<file path="config.mk">
export PLATFORM = asap7
export DESIGN_NAME = xyf_sign_cmp
export DESIGN_NICKNAME = d
export VERILOG_FILES = /design/src/rtl/xyf_sign_cmp_pkg.sv /design/src/rtl/xyf_sign_cmp_cmp_core.sv /design/src/rtl/xyf_sign_cmp.sv
export SDC_FILE = /design/constraint.sdc
export NUM_CORES = 1
export LEC_CHECK = 0
export BUFFER_PORTS_ARGS = -buffer_cell BUFx4_ASAP7_75t_R
export CAP_MARGIN = 10
export CORE_AREA = 2 2 6.1 6.3
export CORNER = TC
export DETAILED_ROUTE_END_ITERATION = 6
export DIE_AREA = 0 0 8.1 8.3
export PLACE_DENSITY = 0.67
export REMOVE_ABC_BUFFERS = 1
export SYNTH_ARGS = -nofsm -noshare
export SYNTH_HDL_FRONTEND = slang
export SYNTH_SLANG_ARGS = --single-unit
</file>
<file path="constraint.sdc">
# times in ps, capacitances in fF
create_clock -name SYSCLK -period 154 [get_ports SYSCLK]
set_input_delay 7.7 -clock SYSCLK [delete_from_list [all_inputs] [get_ports SYSCLK]]
set_output_delay 7.7 -clock SYSCLK [all_outputs]
set_load 2 [all_outputs]
</file>
<file path="src/rtl/xyf_sign_cmp_pkg.sv">
// xyf_sign_cmp_pkg
// Shared definitions for the registered signed/unsigned magnitude comparator:
//   - default operand width
//   - compare-mode constants (two's complement vs unsigned)
//   - packed flag struct carried from the compare core to the output register
//   - helper that builds a consistent flag set from "greater" and "equal"
package xyf_sign_cmp_pkg;

  localparam int unsigned XYF_DEF_WIDTH      = 8;
  localparam int unsigned XYF_MODE_UNSIGNED  = 0;
  localparam int unsigned XYF_MODE_SIGNED    = 1;

  typedef struct packed {
    logic ageb;
    logic agtb;
    logic aeqb;
  } xyf_flags_t;

  // AGEB is always derived from the other two, so the invariants
  // (AGTB -> AGEB, AEQB -> AGEB) hold by construction.
  function automatic xyf_flags_t xyf_make_flags(input logic gt, input logic eq);
    xyf_flags_t f;
    f.agtb = gt;
    f.aeqb = eq;
    f.ageb = gt | eq;
    return f;
  endfunction

endpackage

</file>
<file path="src/rtl/xyf_sign_cmp_cmp_core.sv">
// xyf_cmp_core
// Purely combinational magnitude compare of two WIDTH-bit operands.
// In signed mode the MSB of each operand is inverted, which maps the
// two's-complement range monotonically onto the unsigned range, so a single
// unsigned compare serves both modes.
// Ports:
//   a_i      operand A
//   b_i      operand B
//   flags_o  {ageb, agtb, aeqb}
module xyf_cmp_core
  import xyf_sign_cmp_pkg::*;
#(
  parameter int unsigned WIDTH  = XYF_DEF_WIDTH,
  parameter int unsigned SIGNED = XYF_MODE_SIGNED
) (
  input  logic [WIDTH-1:0] a_i,
  input  logic [WIDTH-1:0] b_i,
  output xyf_flags_t       flags_o
);

  logic [WIDTH-1:0] msb_mask;
  logic [WIDTH-1:0] a_biased;
  logic [WIDTH-1:0] b_biased;
  logic             gt;
  logic             eq;

  always_comb begin
    msb_mask            = '0;
    msb_mask[WIDTH-1]   = (SIGNED != XYF_MODE_UNSIGNED);
  end

  assign a_biased = a_i ^ msb_mask;
  assign b_biased = b_i ^ msb_mask;

  // Equality is unaffected by the bias, so compare the raw operands.
  assign gt = (a_biased > b_biased);
  assign eq = (a_i == b_i);

  assign flags_o = xyf_make_flags(gt, eq);

endmodule

</file>
<file path="src/rtl/xyf_sign_cmp.sv">
// xyf_sign_cmp
// Registered magnitude comparator. Flags load from the compare core when
// IN_VALID is high and hold otherwise; OUT_VALID is a registered copy of
// IN_VALID. All state clears asynchronously on NSYSRESET low.
// Ports:
//   SYSCLK     system clock, rising edge
//   NSYSRESET  asynchronous active-low reset
//   DataA      operand A
//   DataB      operand B
//   IN_VALID   operands valid this cycle
//   AGEB       registered A >= B
//   AGTB       registered A >  B
//   AEQB       registered A == B
//   OUT_VALID  registered IN_VALID, qualifies the flags
module xyf_sign_cmp
  import xyf_sign_cmp_pkg::*;
#(
  parameter int unsigned WIDTH  = XYF_DEF_WIDTH,
  parameter int unsigned SIGNED = XYF_MODE_SIGNED
) (
  input  logic             SYSCLK,
  input  logic             NSYSRESET,
  input  logic [WIDTH-1:0] DataA,
  input  logic [WIDTH-1:0] DataB,
  input  logic             IN_VALID,
  output logic             AGEB,
  output logic             AGTB,
  output logic             AEQB,
  output logic             OUT_VALID
);

  xyf_flags_t cmp_flags;
  xyf_flags_t flags_d;
  xyf_flags_t flags_q;
  logic       valid_d;
  logic       valid_q;

  xyf_cmp_core #(
    .WIDTH  (WIDTH),
    .SIGNED (SIGNED)
  ) u_core (
    .a_i     (DataA),
    .b_i     (DataB),
    .flags_o (cmp_flags)
  );

  // The valid path never sees the operands, so X data cannot reach OUT_VALID.
  always_comb begin
    flags_d = flags_q;
    valid_d = IN_VALID;
    if (IN_VALID) begin
      flags_d = cmp_flags;
    end
  end

  always_ff @(posedge SYSCLK or negedge NSYSRESET) begin
    if (!NSYSRESET) begin
      flags_q <= '0;
      valid_q <= 1'b0;
    end else begin
      flags_q <= flags_d;
      valid_q <= valid_d;
    end
  end

  assign AGEB      = flags_q.ageb;
  assign AGTB      = flags_q.agtb;
  assign AEQB      = flags_q.aeqb;
  assign OUT_VALID = valid_q;

endmodule

</file>
# --- Word-level counts from Yosys, hierarchy flattened ---
# Cells that the tools add are included.
word_totals:
  reg_bits: 4
  inputBits: 19
  output_inout_bits: 4
  elab_cells: 9
classes:
  magnitude_cmp: 1
  n_eq_ne: 1
  bitwise_logic: 3
ops:
  columns: ["cell", "count"]
  rows:
  - ["equality test 8 bit", 1]
  - ["greater-than comparator 8 bit", 1]
  - ["inverter 1 bit", 2]
  - ["bitwise OR 1 bit", 1]

# --- Depth between registers and ports, before layout ---
# Gate-level depths: netlist of the first run.
depth:
  ltp_word: 3
  mapped_depth: 5
  depth_no_buf: 5

# --- By module ---
# Synthesis of the first run repeated with hierarchy kept, for this count alone.
hier_totals:
  cells_unflattened: 53
  area_unflattened_um2: 6.474
modules_own_cells:
  columns: ["module", "instances", "cells_each", "area_each_um2", "seq_area_each_um2"]
  rows:
  - ["xyf_cmp_core", 1, 37, 4.112, 0.000]
  - ["xyf_sign_cmp", 1, 16, 2.362, 1.516]

# --- Worst setup path after synthesis of the first run ---
# Ideal clock, no wire load.
synth_timing:
  path_type: "input to register"
  start: "in DataB[7]"
  end: "reg flags_q (netlist bit AEQB)"
  setup_time_ps: 18.8
  arrival_time_ps: 142.9
  required_ps: 135.2
  path_slack_ps: -7.7
  path_stages: 5
  n_path_buf: 0
  path_cell_list: "XNOR2x1 OA21x2 AND4x1 AND5x1 AO21x2"
synth_between:
  elab_chain_len: 1
synth_lines:
  columns: ["item", "line", "rtl"]
  rows:
  - ["start, declared", "xyf_sign_cmp.sv:24", "input logic [WIDTH-1:0] DataB,"]
  - ["equality test 8 bit", "xyf_sign_cmp_cmp_core.sv:37", "assign eq = (a_i == b_i);"]
  - ["end signal, assigned", "xyf_sign_cmp.sv:61", "flags_q <= flags_d;"]
  - ["end, declared", "xyf_sign_cmp.sv:34", "xyf_flags_t flags_q;"]
# No other way between the ends.
# A chain may end at the register's enable or synchronous reset.

# --- Final worst setup path of the first run ---
# Same ends and word-level chain as after synthesis.

==> flow_summary.yaml, run 1 <==
cts:
  h-tree-depth: 1
  path_clk_slew_ps: 9
  cts_buffer_depth: 2
  root_buffer: "BUFx2"
  cts_made_buffers: 3
  postCtsSetupBuffers: 0
  cts_tree: "done"
  clk_latency_ps: 34
  cts_sinks: 4
hold_path:
  hold_end: "OUT_VALID"
  hold_path.class: "in -> reg"
  hold_start: "IN_VALID"
  hold_depth: 2
setup_path:
  r2r_slack_ps: 47
  rr_worst_depth: 2
  critPathTopFamily: "simple AND/OR/NAND/NOR gates"
  path_buf_inv: 1
  required_ps: 169
  crit_slowest_cell: "AND5x1"
  arrival_ps: 162
  crit_path_max_incr_delay_ps: 44
  worstReg2RegStart: "AEQB"
  start_kind: "primary input"
  endpoint_kind: "register"
  cp_cell_sequence: "BUFx4f > XNOR2x1 > OA21x2 > AND4x1 > AND5x1 > AO21x2"
  r2r_end: "AEQB"
  path_max_fanout: 2
  crit_type: "in -> reg"
  worstSetupPathDepth: 6
detailed_routing:
  highest_layer: "M5"
  m4_length_um: 15
  m3WireLength_um: 51
  drt_pass1_iterations: 2
  antenna_left: 0
  wl_m2_um: 48
  vias: 463
  wl_per_cell_um: 1.17
  drtIter0Drc: 1
  drt-total-wl_um: 130
  vias_per_cell: 4.17
  drc: 0
sta:
  hold_slack_ps: 3.05
  slew_headroom_pct: 87.2
  finalHoldViolations: 0
  rsz0062_at_grt: "false"
  skew_ps: 0
  setup_viol: 0
  fmaxAchievable_mhz: 6800
  slew_violations: 0
  fin_crit_ps: 147
  tightest_slew_ps: 40.9
  fin_crit_sh_pct: 95.5
  tns_ps: 0
  fin_ws_ps: 6.96
power:
  vdd_drop_max_uv: 2500
  leakage_nw: 7.30
  power.density_nw_per_um2: 11000
  finalPower_mw: 0.110
synth:
  synth_area_um2: 5.73
  ys_ff_latch: 4
  syn_inst: 44
  synth_area_per_cell_um2: 0.130
  synth_comb_area_leader: "compound AO/OA/AOI/OAI gates"
  yosys.area_share.xor_xnor_pct: 19.8
  synthSimpleGateAreaFrac_pct: 9.92
  seq_area_frac_synth_pct: 26.5
  synth_fa_ha_area_share_pct: 0
  ys_types: 21
  yosys_warnings: 1
  synth_compound_area_share_pct: 32.8
grt:
  grt_pass1_vias: 523
  track_usage_pct: 2.58
  grt_overflow: 0
  grt_max_degree: 5
  grt_pass1_wl_um: 219
layout:
  final_cell_mix: "BUFx4, INVx1, XNOR2x2, BUFx2, BUFx3"
  fillCellCount: 88
  multiInputGateArea_um2: 3.59
  final_common_cell: "BUFx4"
  final_area_um2: 9.97
  fin_nets: 102
  drive_gt1_share_pct: 59.3
  ff_latch_area_um2: 1.52
  final_util_pct: 61.6
  n_antenna_cell: 0
  fin_cells: 111
  areaGrowthSynthToFinish_pct: 74.0
placement:
  dp_cells: 105
  dp_slack_ps: -37.6
  numPortBuffers: 22
  place_congestion: 0.486
  placed_area_um2: 9.51
  hpwlAfterDp_um: 128
die:
  die_w_um: 8.10
  core_um2: 16.2
  num_io_pins: 23
  die_h_um: 8.30
  fp.dieArea_um2: 67.2
  start_util_pct: 35.4
  rows: 15
run:
  drv_cap: 0
status:
  status: "completed"
## registers in the layout, indices dropped and copies added (netlist names)
name	cells
AGTB	1
AGEB	1
OUT_VALID	1
AEQB	1
## repair_timing
| item | 4_1_cts | 5_1_grt |
|---|---|---|
| resized for setup | 1 | 1 |
| hold endpoints to repair | 5 | 0 |
| setup endpoints to repair | 1 | 1 |
| hold buffers | 3 | 0 |
| pin swaps | 3 | 2 |
## per-layer routing
| metal | global-route usage [%] | up-vias |
|---|---|---|
| M1 | - | 213 |
| M2 | 4.56 | 215 |
| M3 | 4.41 | 25 |
| M4 | 1.80 | 10 |
| M5 | 2.12 | 0 |
| M6 | 0 | 0 |
| M7 | 0 | - |
## worst reg2reg max path: cells and delay by family, from the launching register on
kind                   cells  stage delay (ps)
DFF                        1               54
buffers and inverters      1               15
AOI/OAI and AO/OA          1               22
## synthesized netlist by cell type, drive strengths merged
cell,count,area share [%]
OR2,1,1.5
INV,13,10
AO31,2,8.1
DFFASRHQN,4,26
AO22,1,2.3
OA21,1,1.8
AOI211,2,6.1
AND5,1,2.0
AND3,1,1.5
AND4,1,1.8
TIEHI,1,0.76
AOI21,1,2.0
NAND2,1,1.5
AO21,4,6.4
XNOR2,7,20
AO211,1,4.1
AND2,1,1.5
AO32,1,2.0
## kinds of logic after synthesis
family	Yosys count
other	1
AO/OA/AOI/OAI	13
flip-flops	4
XOR/XNOR	7
AND/OR/NAND/NOR	6
buffers and inverters	13
## power breakdown
| group | internal [mW] | switching, mW |
|---|---|---|
| clock network | 0.0195 | 0.0111 |
| logic | 0.0322 | 0.0186 |
| registers | 0.0266 | 0.00169 |
## cell type report
type | count | share of cell area (%)
Clock buffer | 3 | 2.19
Inverter | 13 | 5.85
Multi-Input combinational cell | 26 | 36.0
Sequential cell | 4 | 15.2
Tap cell | 30 | 8.77
Tie cell | 4 | 1.75
Timing Repair Buffer | 31 | 30.3
## worst max-delay path by stage
stage	startpoint	to	slack [ps]
6_report	DataB[7]	AEQB	7
5_1_grt	AGEB	AGEB	4
4_1_cts	DataA[7]	AEQB	0.2
3_5_place_dp	DataA[7]	AEQB	-38
3_3_place_gp	DataA[7]	AEQB	-34
2_1_floorplan	DataB[7]	AEQB	-8
(Power assumes the default switching activity.)
==> run 2: changes to the inputs <==
==> constraint.sdc (replaced) <==
# times in ps, capacitances in fF
create_clock -name SYSCLK -period 130 [get_ports SYSCLK]
set_input_delay 6.5 -clock SYSCLK [delete_from_list [all_inputs] [get_ports SYSCLK]]
set_output_delay 6.5 -clock SYSCLK [all_outputs]
set_load 2 [all_outputs]
==> run 2 against run 1 <==
The run now ends with setup timing unresolved. Die area unchanged. Sequential power up 17%. Clock skew unchanged. Sequential share of layout area down 1.2 points. Register-to-register slack worse by 43 ps. Core utilization up 5.2 points. Final area up 8.5%. Critical path depth unchanged. Combinational power up 38%. Setup slack worse by 18 ps. Largest cell class is now non-clock buffers.
==> flow_summary.yaml, run 2 (synthesized netlist as in run 1, its figures left out) <==
status:
  status: "finished with violations"
  violations: "setup timing"
grt:
  grt_max_degree: 5
  track_usage_pct: 2.74
  grt_pass1_wl_um: 230
  grt_overflow: 0
  grt_pass1_vias: 540
placement:
  hpwlAfterDp_um: 125
  numPortBuffers: 22
  dp_cells: 105
  place_congestion: 0.486
sta:
  tightest_slew_ps: 39.8
  finalHoldViolations: 0
  skew_ps: 0
  fin_ws_ps: -11.5
  slew_headroom_pct: 87.6
  slew_violations: 0
  fin_crit_ps: 141
  setup_viol: 5
  fmaxAchievable_mhz: 7070
  fin_crit_sh_pct: 109
  rsz0062_at_grt: "true"
cts:
  h-tree-depth: 1
  path_clk_slew_ps: 10
  cts_made_buffers: 3
  clk_latency_ps: 33
  cts_sinks: 4
  cts_buffer_depth: 2
  cts_tree: "done"
  root_buffer: "BUFx2"
power:
  power.density_nw_per_um2: 12900
  finalPower_mw: 0.140
  clkPwrFrac_pct: 26.2
  leakage_nw: 8.68
  p_comb_share_pct: 50.1
  netSwitchingFraction_pct: 28.0
  pwr-share-seq_pct: 23.7
  p_int_mw: 0.101
  switching_power_mw: 0.0392
  vdd_drop_max_uv: 3260
detailed_routing:
  m4_length_um: 14
  drt_pass1_iterations: 2
  vias: 482
  drtIter0Drc: 2
  wl_per_cell_um: 1.15
  drc: 0
  antenna_left: 0
  vias_per_cell: 4.19
  drt-total-wl_um: 132
  m3WireLength_um: 53
  wl_m2_um: 50
layout:
  areaGrowthSynthToFinish_pct: 88.8
  fin_cells: 115
  final_cell_mix: "INVx1, BUFx4, BUFx3"
  n_antenna_cell: 0
  final_common_cell: "INVx1"
  drive_gt1_share_pct: 61.2
  fillCellCount: 102
  fin_nets: 106
hold_path:
  hold_path.class: "in -> async"
setup_path:
  worstReg2RegStart: "AEQB"
  cp_cell_sequence: "BUFx12f > XNOR2x1 > OA21x2 > AND4x1 > AND5x1 > AO21x2"
  crit_slowest_cell: "AND5x1"
  required_ps: 145
  endpoint_kind: "register"
  start_kind: "primary input"
  path_max_fanout: 2
  crit_type: "in -> reg"
  critPathLaunch: "DataA[7]"
  arrival_ps: 157
  crit_path_max_incr_delay_ps: 42
die:
  num_io_pins: 23
  fp.dieArea_um2: 67.2
  rows: 15
  die_w_um: 8.10
  start_util_pct: 35.4
  die_h_um: 8.30
  core_um2: 16.2
run:
  drv_cap: 0
-- run 2: changes by cell type in the layout (fill, tap and decap cells not counted) --
| cell | change |
|---|---|
| BUFx6f | +2 |
| BUFx4 | -10 |
| BUFx3 | +4 |
| BUFx4f | +6 |
| BUFx12f | +2 |
-- run 2: final timing paths --
path | endpoint | slack, ps | depth (start not counted)
worst max-delay path | AEQB | -11 | 6
max in group asynchronous | AEQB | 113 | 3
worst max register to register | AEQB | 4 | 3
min in group SYSCLK | OUT_VALID | 2 | 2
worst min register to register | AGEB | 73 | 2
worst min-delay path | AGEB | 2 | 3
-- run 2: metal layers --
layer  GRT usage (%)  part of all wire, %
M2              5.03                   38
M3              4.74                   40
M4              1.86                   11
M5              1.99                   11
M6                 0                    0
M7                 0                    0
-- run 2: what timing repair did --
action	in CTS	in global routing
setup endpoints to repair	7	7
endpoints found under the hold margin	5	0
gates resized for setup	18	0
pin swaps	4	0
hold buffers	3	0
setup buffers	3	2
-- run 2: worst max-delay path: cells and delay by family --
family                 cells  cell delay (ps)
AO/OA/AOI/OAI              2               44
XOR/XNOR                   1               20
buffers and inverters      1               12
AND/OR/NAND/NOR            2               74
-- run 2: cell type report --
cell class,instances,area [µm²],area share (%)
timing repair buffer,35,3.86,35.7
multi-input combinational,26,3.59,33.2
sequential,4,1.52,14.0
tap,30,0.875,8.09
inverter,13,0.583,5.39
clock buffer,3,0.219,2.02
tie,4,0.175,1.62
-- run 2: metrics by stage --
step / setup TNS, ps / cell area [µm²] / setup WS [ps] / utilization [%] / hold WS (ps)
finish: -25.0 / 10.8 / -11.5 / 66.8 / 1.95
global route: -53.0 / 10.8 / -13.1 / 66.8 / 0.163
CTS: -25.0 / 10.7 / -11.3 / 66.3 / 1.23
detailed placement: -163 / 9.51 / -60.2 / 58.7 / 5.37
global placement: -157 / 9.51 / -57.3 / 58.7 / 5.29
floorplan: -73.5 / 5.86 / -30.5 / - / -14.7
-- run 2: power groups by stage --
stage	registers, mW	clock network, mW	logic (mW)
floorplan	0.0337	0	0.0283
global placement	0.0339	0	0.0586
detailed placement	0.0340	0	0.0591
CTS	0.0331	0.0369	0.0692
global route	0.0333	0.0399	0.0734
finish	0.0331	0.0366	0.0701
==> run 3: changes to the inputs <==
--- a/config.mk
+++ b/config.mk
@@ -5,13 +5,14 @@
 export SDC_FILE = /design/constraint.sdc
 export NUM_CORES = 1
 export LEC_CHECK = 0
-export BUFFER_PORTS_ARGS = -buffer_cell BUFx4_ASAP7_75t_R
+export ABC_AREA = 1
 export CAP_MARGIN = 10
 export CORE_AREA = 2 2 6.1 6.3
 export CORNER = TC
 export DETAILED_ROUTE_END_ITERATION = 6
 export DIE_AREA = 0 0 8.1 8.3
-export PLACE_DENSITY = 0.67
+export DONT_BUFFER_PORTS = 1
+export PLACE_DENSITY = 0.59
 export REMOVE_ABC_BUFFERS = 1
 export SYNTH_ARGS = -nofsm -noshare
 export SYNTH_HDL_FRONTEND = slang
==> constraint.sdc (replaced) <==
# times in ps, capacitances in fF
create_clock -name SYSCLK -period 139 [get_ports SYSCLK]
set_input_delay 6.95 -clock SYSCLK [delete_from_list [all_inputs] [get_ports SYSCLK]]
set_output_delay 6.95 -clock SYSCLK [all_outputs]
set_load 2 [all_outputs]
==> run 3 against run 2 <==
Final area fell by 22%. Register-to-register slack gained 18 ps. Clock-buffer cell count unchanged. Core utilization down 15 points. Combinational power decreased by 39%. First-iteration DRC count fell by 100%. Via count is 6.2% lower. Highest routed layer unchanged. Die area stayed put. Largest power group unchanged. The run now ends clean. Cell count down 11%. Critical path depth decreased by 4.
==> flow_summary.yaml, run 3 <==
synth:
  synth_area_per_cell_um2: 0.114
  ys_async_sr_fraction_pct: 100
  synth_area_leaders: "DFFASRHQNx1, NOR2x1, XOR2x1"
  synth_top_area_share_pct: 22.6
  yosysMostFrequentCell: "INVx1"
  yosys_warnings: 1
  synth_area_um2: 6.71
  syn_inst: 59
  seq_area_frac_synth_pct: 22.6
  ys_types: 16
  synth_common_cells: "INVx1, NOR2x1, NAND2x1"
  ys_ff_latch: 4
  synth_flop_cell: "DFFASRHQNx1"
  yosys.area.top_type: "DFFASRHQNx1"
sta:
  slew_violations: 0
  slew_headroom_pct: 89.8
  tightest_slew_ps: 32.6
  fin_crit_sh_pct: 95.7
  rsz0062_at_grt: "false"
  fin_crit_ps: 133
  hold_slack_ps: 4.50
  setup_viol: 0
  fmaxAchievable_mhz: 7520
  tns_ps: 0
  fin_ws_ps: 6.02
  finalHoldViolations: 0
  skew_ps: 0
cts:
  root_buffer: "BUFx2"
  cts_resized: 0
  clk_latency_ps: 33
  h-tree-depth: 1
  path_clk_slew_ps: 9
  cts_tree: "done"
  cts_made_buffers: 3
  cts_sinks: 4
  postCtsSetupBuffers: 0
  cts_buffer_depth: 2
detailed_routing:
  wl_per_cell_um: 1.17
  drtIter0Drc: 0
  antenna_left: 0
  vias: 452
  drt-total-wl_um: 119
  drt_pass1_iterations: 1
  vias_per_cell: 4.43
  drc: 0
grt:
  track_usage_pct: 2.41
  grt_max_degree: 7
  grt_overflow: 0
  grt_pass1_vias: 486
  grt_pass1_wl_um: 202
power:
  netSwitchingFraction_pct: 34.9
  p_int_mw: 0.0713
  finalPower_mw: 0.110
  clkPwrFrac_pct: 30.9
  switching_power_mw: 0.0382
  vdd_drop_max_uv: 4200
  pwr-share-seq_pct: 29.8
  power.density_nw_per_um2: 13000
  leakage_nw: 5.08
  p_comb_share_pct: 39.4
placement:
  place_congestion: 0.469
  dp_slack_ps: 2.19
  numPortBuffers: 0
  hpwlAfterDp_um: 113
die:
  rows: 15
  die_w_um: 8.10
  start_util_pct: 41.4
  die_h_um: 8.30
  core_um2: 16.2
  num_io_pins: 23
  fp.dieArea_um2: 67.2
run:
  drv_cap: 0
status:
  status: "completed"
layout:
  n_antenna_cell: 0
  drive_gt1_share_pct: 27.8
  fin_nets: 93
  final_common_cell: "INVx1"
  fillCellCount: 92
  areaGrowthSynthToFinish_pct: 26.1
  final_util_pct: 52.3
  final_cell_mix: "INVx1, NOR2x1, BUFx2"
setup_path:
  path_max_fanout: 2
  endpoint_kind: "output pin"
  arrival_ps: 126
  start_kind: "register"
  crit_type: "reg -> out"
  required_ps: 132
hold_path:
  hold_path.class: "in -> reg"
run 3: cell types whose count changed after synthesis, moves of 3 or more:
| cell | delta |
|---|---|
| AO21x1 | -3 |
| AOI21x1 | +4 |
| NAND2x1 | +6 |
| NAND2x2 | +3 |
| NOR2x1 | +9 |
| OAI21x1 | +5 |
| XNOR2x2 | -6 |
| XOR2x1 | +4 |
run 3: area by class of cell:
class / count / area (µm²) / area share (%)
Sequential cell: 4 / 1.52 / 17.9
Clock buffer: 3 / 0.219 / 2.59
Inverter: 15 / 0.700 / 8.28
Tap cell: 30 / 0.875 / 10.3
Tie cell: 4 / 0.175 / 2.07
Multi-Input combinational cell: 39 / 4.45 / 52.6
Timing Repair Buffer: 7 / 0.525 / 6.21
run 3: path summary, 6_finish.rpt:
kind | endpoint | start | slack [ps] | cells after the start
setup / recovery | AEQB | AEQB | 6 | 2
hold / removal | OUT_VALID | IN_VALID | 5 | 2
setup reg to reg | AEQB | AEQB | 22 | 3
hold reg to reg | AGEB | AGEB | 56 | 1
max in group asynchronous | AEQB | NSYSRESET | 111 | 4
min in group asynchronous | AGEB | NSYSRESET | 13 | 4
run 3: critical path, cell delays in order, from the launching register on:
cell         delay, ps
DFFASRHQNx1         53
INVx1               17
BUFx3               22
run 3: cells by family after synthesis:
kind of cell           count (synthesis)  synth area share (%)
AO/OA/AOI/OAI                         11                  18.9
XOR/XNOR                               6                  15.2
buffers and inverters                 15                  10.4
flip-flops                             4                  22.6
other                                  1                 0.652
AND/OR/NAND/NOR                       22                  32.2
run 3: power by group through the flow:
| stage | Clock [mW] | Combinational, mW | Sequential, mW |
|---|---|---|---|
| after floorplan | 0 | 0.0365 | 0.0328 |
| after global placement | 0 | 0.0391 | 0.0330 |
| after detailed placement | 0 | 0.0394 | 0.0330 |
| after CTS | 0.0347 | 0.0438 | 0.0326 |
| after global routing | 0.0362 | 0.0457 | 0.0328 |
| final | 0.0338 | 0.0431 | 0.0326 |
run 3: what timing repair did:
item,CTS,global route
hold endpoints to repair,8,0
hold buffers,6,0
endpoints found under the setup margin,0,0
run 3: per-layer routing:
metal | track usage, % | share of wire (%) | wire (µm)
M7 | 0 | 0 | 0
M2 | 3.27 | 25 | 30
M4 | 1.38 | 13 | 15
M3 | 4.41 | 41 | 49
M6 | 0 | 0 | 0
M5 | 3.11 | 21 | 25
run 3: through the flow:
step	std cells	area (µm²)
final	102	8.46
after global routing	102	8.46
after CTS	102	8.46
after detailed placement	93	7.80
after global placement	93	7.80
after floorplan	62	6.84
